### config.mk
export PLATFORM = ihp-sg13g2
export DESIGN_NAME = id_ex_control_stage
export DESIGN_NICKNAME = d
export VERILOG_FILES = /design/src/rtl/id_ex_control_stage.sv
export SDC_FILE = /design/constraint.sdc
export NUM_CORES = 1
export LEC_CHECK = 0
export BUFFER_PORTS_ARGS = -buffer_cell sg13g2_buf_4
export CAP_MARGIN = 10
export CORE_AREA = 18 18 86 89
export DETAILED_ROUTE_END_ITERATION = 8
export DIE_AREA = 0 0 104 107
export GPL_ROUTABILITY_DRIVEN = 0
export MAX_ROUTING_LAYER = Metal4
export PLACE_DENSITY = 0.77
export SYNTH_ARGS = -nofsm -noshare
export SYNTH_HDL_FRONTEND = slang
export SYNTH_SLANG_ARGS = --single-unit
### constraint.sdc
create_clock -name clk -period 1.4 [get_ports clk]
set_input_delay 0.07 -clock clk [delete_from_list [all_inputs] [get_ports clk]]
set_output_delay 0.07 -clock clk [all_outputs]
set_load 0.01 [all_outputs]
### src/rtl/id_ex_control_stage.sv
// ----------------------------------------------------------------------------
// id_ex_control_stage
//
// Decodes the opcode of the instruction sitting in ID into the main control
// signals, then registers them into the ID/EX pipeline boundary.
//
// The ID/EX register supports:
//   - stall : hold the current EX contents
//   - flush : replace the EX contents with a bubble
//   - bubble insertion when ID does not hold a real instruction
//
// Illegal opcodes are flagged in EX and counted in a saturating counter.
//
// Update priority at each rising edge (highest first):
//   reset > flush > stall > (id_valid == 0) > load decode
//
// All outputs come straight from flops, so there is no combinational path
// from any input to any output.
// ----------------------------------------------------------------------------
module id_ex_control_stage #(
    parameter int CNT_W = 8
) (
    input  logic             clk,
    input  logic             reset,
    input  logic [31:0]      id_instr,
    input  logic             id_valid,
    input  logic             stall,
    input  logic             flush,
    output logic             ex_valid,
    output logic [1:0]       ex_aluop,
    output logic [5:0]       ex_funct,
    output logic             ex_regdst,
    output logic             ex_alusrc,
    output logic             ex_memtoreg,
    output logic             ex_regwrite,
    output logic             ex_memread,
    output logic             ex_memwrite,
    output logic             ex_branch,
    output logic             ex_illegal,
    output logic [CNT_W-1:0] illegal_count
);

    // ------------------------------------------------------------------------
    // Opcode and ALUOp encodings
    // ------------------------------------------------------------------------
    localparam logic [5:0] OP_RTYPE = 6'b000000;
    localparam logic [5:0] OP_LW    = 6'b100011;
    localparam logic [5:0] OP_SW    = 6'b101011;
    localparam logic [5:0] OP_BEQ   = 6'b000100;

    localparam logic [1:0] ALU_ADD   = 2'b00;
    localparam logic [1:0] ALU_SUB   = 2'b01;
    localparam logic [1:0] ALU_FUNCT = 2'b10;
    localparam logic [1:0] ALU_UNK   = 2'b11;

    // ------------------------------------------------------------------------
    // Control bundle carried across the ID/EX boundary
    // ------------------------------------------------------------------------
    typedef struct packed {
        logic       valid;
        logic [1:0] aluop;
        logic [5:0] funct;
        logic       regdst;
        logic       alusrc;
        logic       memtoreg;
        logic       regwrite;
        logic       memread;
        logic       memwrite;
        logic       branch;
        logic       illegal;
    } ctrl_t;

    // A bubble is the all-zero bundle: aluop=00, funct=0, not valid, not illegal.
    localparam ctrl_t BUBBLE = '0;

    ctrl_t            dec;
    ctrl_t            ex_q;
    logic [5:0]       opcode;
    logic             load_en;
    logic             load_illegal;
    logic             count_sat;
    logic             unused_instr_bits;

    assign opcode = id_instr[31:26];

    // Only the opcode and funct fields matter to this stage; the register
    // and immediate fields are consumed elsewhere.
    assign unused_instr_bits = ^id_instr[25:6];

    // ------------------------------------------------------------------------
    // Main control decode of the instruction in ID
    // ------------------------------------------------------------------------
    always_comb begin
        dec = BUBBLE;
        unique case (opcode)
            OP_RTYPE: begin
                // The all-zero NOP lands here too: it writes $0, which is harmless.
                dec.valid    = 1'b1;
                dec.aluop    = ALU_FUNCT;
                dec.funct    = id_instr[5:0];
                dec.regdst   = 1'b1;
                dec.regwrite = 1'b1;
            end
            OP_LW: begin
                dec.valid    = 1'b1;
                dec.aluop    = ALU_ADD;
                dec.alusrc   = 1'b1;
                dec.memtoreg = 1'b1;
                dec.regwrite = 1'b1;
                dec.memread  = 1'b1;
            end
            OP_SW: begin
                dec.valid    = 1'b1;
                dec.aluop    = ALU_ADD;
                dec.alusrc   = 1'b1;
                dec.memwrite = 1'b1;
            end
            OP_BEQ: begin
                dec.valid    = 1'b1;
                dec.aluop    = ALU_SUB;
                dec.branch   = 1'b1;
            end
            default: begin
                // Illegal: flagged but never valid, and every enable stays low
                // so nothing downstream can commit a side effect.
                dec.aluop    = ALU_UNK;
                dec.illegal  = 1'b1;
            end
        endcase
    end

    // ------------------------------------------------------------------------
    // Load qualification: the register takes a fresh decode only when no
    // higher-priority action (reset, flush, stall, bubble) applies.
    // ------------------------------------------------------------------------
    assign load_en      = !reset && !flush && !stall && id_valid;
    assign load_illegal = load_en && dec.illegal;
    assign count_sat    = (illegal_count == {CNT_W{1'b1}});

    // ------------------------------------------------------------------------
    // ID/EX control register with reset/flush/stall/bubble priority
    // ------------------------------------------------------------------------
    always_ff @(posedge clk) begin
        if (reset) begin
            ex_q <= BUBBLE;
        end else if (flush) begin
            ex_q <= BUBBLE;
        end else if (stall) begin
            ex_q <= ex_q;
        end else if (!id_valid) begin
            ex_q <= BUBBLE;
        end else begin
            ex_q <= dec;
        end
    end

    // ------------------------------------------------------------------------
    // Saturating illegal-opcode counter; a held illegal counts only once
    // because a stalled edge never loads.
    // ------------------------------------------------------------------------
    always_ff @(posedge clk) begin
        if (reset) begin
            illegal_count <= '0;
        end else if (load_illegal && !count_sat) begin
            illegal_count <= illegal_count + 1'b1;
        end
    end

    // ------------------------------------------------------------------------
    // Output mapping straight from the register
    // ------------------------------------------------------------------------
    assign ex_valid    = ex_q.valid;
    assign ex_aluop    = ex_q.aluop;
    assign ex_funct    = ex_q.funct;
    assign ex_regdst   = ex_q.regdst;
    assign ex_alusrc   = ex_q.alusrc;
    assign ex_memtoreg = ex_q.memtoreg;
    assign ex_regwrite = ex_q.regwrite;
    assign ex_memread  = ex_q.memread;
    assign ex_memwrite = ex_q.memwrite;
    assign ex_branch   = ex_q.branch;
    assign ex_illegal  = ex_q.illegal;

endmodule
==> flow_summary.ini, run 1 <==
[run_status]
status = finished, final reports clean

[timing]
setup_viol = 0
drv_fanout = 0
finClkSkew_ns = 0.00247
maxSlewHeadroom_pct = 89.0
worst_pin_slew_ns = 0.276
rsz0062_at_grt = no
finalHoldViolCount = 0
setup_tns_ns = 0
slew_violations = 0
clock.fmax_mhz = 831
min_period_over_period_pct = 85.9
period_needed_ns = 1.20

[global_route]
grt_pass1_vias = 1035
grt_usage_pct = 8.09
grt_antenna_before_repair = 0
grt_overflow = 0
grt_pass1_wl_um = 6720
grt_max_degree = 9

[min_path]
hold_depth = 3
hold_class = in -> reg
hold_start = id_instr[1]

[cells_and_area]
layout_common_cells = buf_4, dfrbpq_1, tiehi
multi_input_area_um2 = 778
drive_gt1_share_pct = 25.1
postLayoutCellArea_um2 = 2850
seq_area_um2 = 1180
n_fill_cell = 249
antenna_cells = 0
fin_nets = 226
syn2layout_area_growth_pct = 38.0
instances_no_fill = 187
final_common_cell = buf_4

[floorplan]
die_area_um2 = 11100
taps = 0
initial_core_util_pct = 44.9
core-area_um2 = 4600
die_w_um = 104
chipHeight_um = 107
ios = 62
row_count = 18

[setup_path]
crit_arrival_ns = 1.29
critPathLaunch = illegal_count[0]$_SDFFE_PP0P_
cp_max_fo = 5
r2r-start = illegal_count[0]$_SDFFE_PP0P_
start_kind = flop
path_class = reg -> reg
reg2reg_depth = 6
endpoint_kind = flop
cp.required_ns = 1.49

[routing]
dr_total_vias = 999
metal3_length_um = 1900
ant_nets = 0
drtPass1Iterations = 4
wl_metal2_um = 2310
via_per_inst = 5.34
routedWlPerCell_um = 22.8
metal4_length_um = 52
wl_um = 4270
drt_iter0_markers = 41
post-route-drc-count = 0

[yosys]
synth.top_cells.by_area = dfrbpq_1, nor2_1, a22oi_1
syn_avg_cell_area_um2 = 17.5
synth_seq_cells = 24
synth_top_area_share_pct = 56.9
seq_area_frac_synth_pct = 56.9
synthesis.area_um2 = 2070
synth_cell_types = 25
synth_top_area_cell = dfrbpq_1
synth_cells = 118
ys_warn_count = 1

[clocking]
clockRootBuffer = buf_2
cts_tree = built
clk_pin_slew_ns = 0.07
clock_path_buffers = 2
ctsHoldBuffers = 0
cts_resized = 0
cts_num_sinks = 24
cts_setup_buffers = 0
clk_latency_ns = 0.20
cts_buffers = 5
cts.htree.levels = 2

[place]
portBuffers = 41
post-place-cells = 182
placed_cell_area_um2 = 2810
dpl.hpwl_um = 3460

[pwr]
leakage_nw = 126
p_seq_share_pct = 76.8
p_comb_share_pct = 6.0
ir_drop_uv = 4650
swShare_pct = 14.6
p_int_mw = 1.03
clockPowerShare_pct = 17.3
power_switching_uw = 176
p_per_area_nw_per_um2 = 423

[run]
maxCapViolations = 0
==> path summary, 6_finish.rpt <==
path	to	slack, ns
worst max-delay path	illegal_count[1]$_SDFFE_PP0P_	0.20
worst min register to register	ex_valid$_SDFFE_PP0N_	0.32
worst min-delay path	ex_funct[1]$_SDFFE_PP0N_	0.06
worst max register to register	illegal_count[1]$_SDFFE_PP0P_	0.20
==> state kept, by name, summed over array words and instances (netlist names) <==
register       cells
ex_regdst          1
ex_alusrc          1
ex_illegal         1
ex_memwrite        1
illegal_count      8
ex_regwrite        1
ex_memtoreg        1
ex_aluop           2
ex_branch          1
ex_funct           6
ex_valid           1
==> final cells by class <==
cell class | count | share of cell area [%]
inverter | 6 | 1.15
multi-input combinational | 80 | 27.3
sequential | 24 | 41.2
timing repair buffer | 48 | 22.6
clock buffer | 5 | 1.59
tie | 24 | 6.11
==> cell usage after synthesis <==
cell,n
nor2_1,21
xnor2_1,1
nor3_2,1
tiehi,1
nor2b_1,3
o21ai_1,2
or2_1,2
or4_1,1
nor4_1,1
and3_1,3
nand2_1,8
a22oi_1,10
nor3_1,1
buf_4,3
nand3_1,3
nand2b_1,2
dfrbpq_1,24
a221oi_1,2
nand4_1,1
inv_1,6
a21oi_1,10
and2_1,2
buf_1,4
mux2_1,4
a21o_1,2
==> kinds of logic after synthesis <==
kind of cell,Yosys count,share of synthesized area [%]
AO/OA/AOI/OAI,26,13.2
other,1,0.351
flip-flops,24,56.9
multiplexers,4,3.51
AND/OR/NAND/NOR,49,20.3
XOR/XNOR,1,0.702
buffers and inverters,13,5.09
==> critical path, cell delays in order (launching register included) <==
cell	delay, ns
dfrbpq_1	0.23
and3_1	0.14
and2_1	0.09
a221oi_1	0.24
buf_1	0.16
nand2_1	0.08
mux2_1	0.14
==> power by group through the flow <==
stage          clock, mW  sequential, mW  combinational, mW
2_1_floorplan          0           0.945             0.0324
3_3_place_gp           0           0.944             0.0685
3_5_place_dp           0           0.944             0.0700
4_1_cts            0.215           0.925             0.0706
5_1_grt            0.242           0.923             0.0790
6_report           0.208           0.926             0.0719
==> through the flow <==
stage | setup WS (ns) | hold WS, ns | util (%) | total power [mW]
global placement | 0.216 | 0.264 | 61.0 | 1.01
finish | 0.197 | 0.0568 | 61.9 | 1.21
floorplan | 0.301 | 0.193 | - | 0.977
global route | 0.0880 | 0.0194 | 61.9 | 1.24
CTS | 0.200 | 0.0462 | 61.9 | 1.21
detailed placement | 0.188 | 0.265 | 61.0 | 1.01
==> layer usage <==
metal | part of all wire (%) | up-vias | track usage, %
Metal1 | - | 539 | -
Metal2 | 54 | 450 | 15.2
Metal3 | 45 | 10 | 8.76
Metal4 | 1.2 | 0 | 0
Metal5 | 0 | - | -
Note: power is estimated with default switching activity, not from simulation.
==> run 2, diff against run 1 <==
--- a/config.mk
+++ b/config.mk
@@ -7,12 +7,12 @@
 export LEC_CHECK = 0
 export BUFFER_PORTS_ARGS = -buffer_cell sg13g2_buf_4
 export CAP_MARGIN = 10
-export CORE_AREA = 18 18 86 89
+export CORE_AREA = 18 18 87 90
 export DETAILED_ROUTE_END_ITERATION = 8
-export DIE_AREA = 0 0 104 107
+export DIE_AREA = 0 0 105 108
 export GPL_ROUTABILITY_DRIVEN = 0
 export MAX_ROUTING_LAYER = Metal4
-export PLACE_DENSITY = 0.77
+export PLACE_DENSITY = 0.79
 export SYNTH_ARGS = -nofsm -noshare
 export SYNTH_HDL_FRONTEND = slang
 export SYNTH_SLANG_ARGS = --single-unit
==> run 2 against run 1 <==
Compared with the run above:
- non-clock buffer count did not move
- clock skew is 0.0023 ns higher
- sequential power barely moved
- clock power about the same
- critical path depth stayed put
- die area rose by 1.9%
- count of clock-buffer cells in the layout unchanged
- utilization shrank 0.87 points
- power fell by 0.38%
==> flow_summary.ini, run 2 (synthesized netlist as in run 1, its figures left out) <==
[cells_and_area]
top_register = illegal_count
final_util_pct = 61.1
layout_common_cells = buf_4, dfrbpq_1, tiehi
antenna_cells = 0
syn2layout_area_growth_pct = 38.0
drive_gt1_share_pct = 25.1
final_common_cell = buf_4
fin_nets = 226
largest_reg_flops = 8

[global_route]
grt_pass1_vias = 967
grt_usage_pct = 7.10
metal2_usage_pct = 13.3
grt_overflow = 0
metal4_usage_pct = 0
grt_pass1_wl_um = 6280
grt_antenna_before_repair = 0
grt_max_degree = 9
gr-usage-metal3_pct = 7.81
busiest_layer = Metal2

[clocking]
cts.htree.levels = 2
clock_path_buffers = 2
clk_latency_ns = 0.20
cts_buffers = 5
clockRootBuffer = buf_2
ctsHoldBuffers = 0
cts_num_sinks = 24
cts_resized = 0
cts_tree = built
clk_pin_slew_ns = 0.06
cts_setup_buffers = 0

[floorplan]
taps = 0
row_count = 18
ios = 62
die_area_um2 = 11300
initial_core_util_pct = 44.3
die_w_um = 105
core-area_um2 = 4670
chipHeight_um = 108

[timing]
rsz0062_at_grt = no
clock.fmax_mhz = 873
setup_viol = 0
drv_fanout = 0
setup_tns_ns = 0
finalHoldViolCount = 0
finClkSkew_ns = 0.00478
period_needed_ns = 1.14
slew_violations = 0
worst_pin_slew_ns = 0.283
min_period_over_period_pct = 81.8
maxSlewHeadroom_pct = 88.7

[setup_path]
cp.required_ns = 1.49
cp_max_fo = 5
critPathLaunch = illegal_count[0]$_SDFFE_PP0P_
path_buf_inv = 1
crit_arrival_ns = 1.23
critPathTopFamily = simple AND/OR/NAND/NOR gates
path_class = reg -> reg
start_kind = flop
slowest_stage = dfrbpq_1
endpoint_kind = flop
r2r-start = illegal_count[0]$_SDFFE_PP0P_
cp_cell_sequence = and3_1 -> and2_1 -> a221oi_1 -> buf_1 -> nand2_1 -> mux2_1
slowest_delay_ns = 0.23

[routing]
wl_um = 4080
ant_nets = 0
dr_total_vias = 942
routedWlPerCell_um = 21.8
via_per_inst = 5.04
post-route-drc-count = 0
drt_iter0_markers = 49
drtPass1Iterations = 4

[place]
portBuffers = 41
dpl.hpwl_um = 3470

[run]
maxCapViolations = 0

[pwr]
finalPower_mw = 1.20
leakage_nw = 131
p_per_area_nw_per_um2 = 421
ir_drop_uv = 2770

[min_path]
hold_start = id_instr[5]
hold_class = in -> reg

[run_status]
status = finished, final reports clean
-- run 2: through the flow --
| step | setup slack, ns | instances | area (µm²) | hold WS (ns) |
|---|---|---|---|---|
| final | 0.255 | 187 | 2850 | 0.0537 |
| after CTS | 0.236 | 187 | 2850 | 0.0497 |
| after global placement | 0.224 | 182 | 2810 | 0.261 |
| after detailed placement | 0.240 | 182 | 2810 | 0.266 |
| after floorplan | 0.301 | 141 | 2230 | 0.193 |
| after global routing | 0.171 | 187 | 2850 | 0.0256 |
-- run 2: cell type report --
type	instances	area (µm²)
Multi-Input combinational cell	80	778
Timing Repair Buffer	48	646
Inverter	6	32.7
Clock buffer	5	45.4
Tie cell	24	174
Fill cell	245	1820
Sequential cell	24	1180
-- run 2: worst paths after layout --
kind / to / slack [ns] / depth (start not counted)
setup / recovery: illegal_count[3]$_SDFFE_PP0P_ / 0.26 / 6
hold / removal: ex_funct[5]$_SDFFE_PP0N_ / 0.05 / 3
setup reg to reg: illegal_count[3]$_SDFFE_PP0P_ / 0.26 / 6
hold reg to reg: ex_valid$_SDFFE_PP0N_ / 0.31 / 2
-- run 2: power by group --
group | switching [mW] | total (mW) | internal, mW
logic | 0.0357 | 0.0706 | 0.0348
registers | 0.00216 | 0.926 | 0.924
clock network | 0.133 | 0.205 | 0.0715
total | 0.171 | 1.20 | 1.03
-- run 2: worst min-delay path, delay by kind of cell --
family                 cells  cell delay, ns
buffers and inverters      1            0.06
AOI/OAI and AO/OA          1            0.06
and+or+nand+nor            1            0.04
-- run 2: layer usage --
metal,vias up,routed length (µm)
Metal5,-,0
Metal4,0,60
Metal3,16,1820
Metal2,387,2200
Metal1,539,-
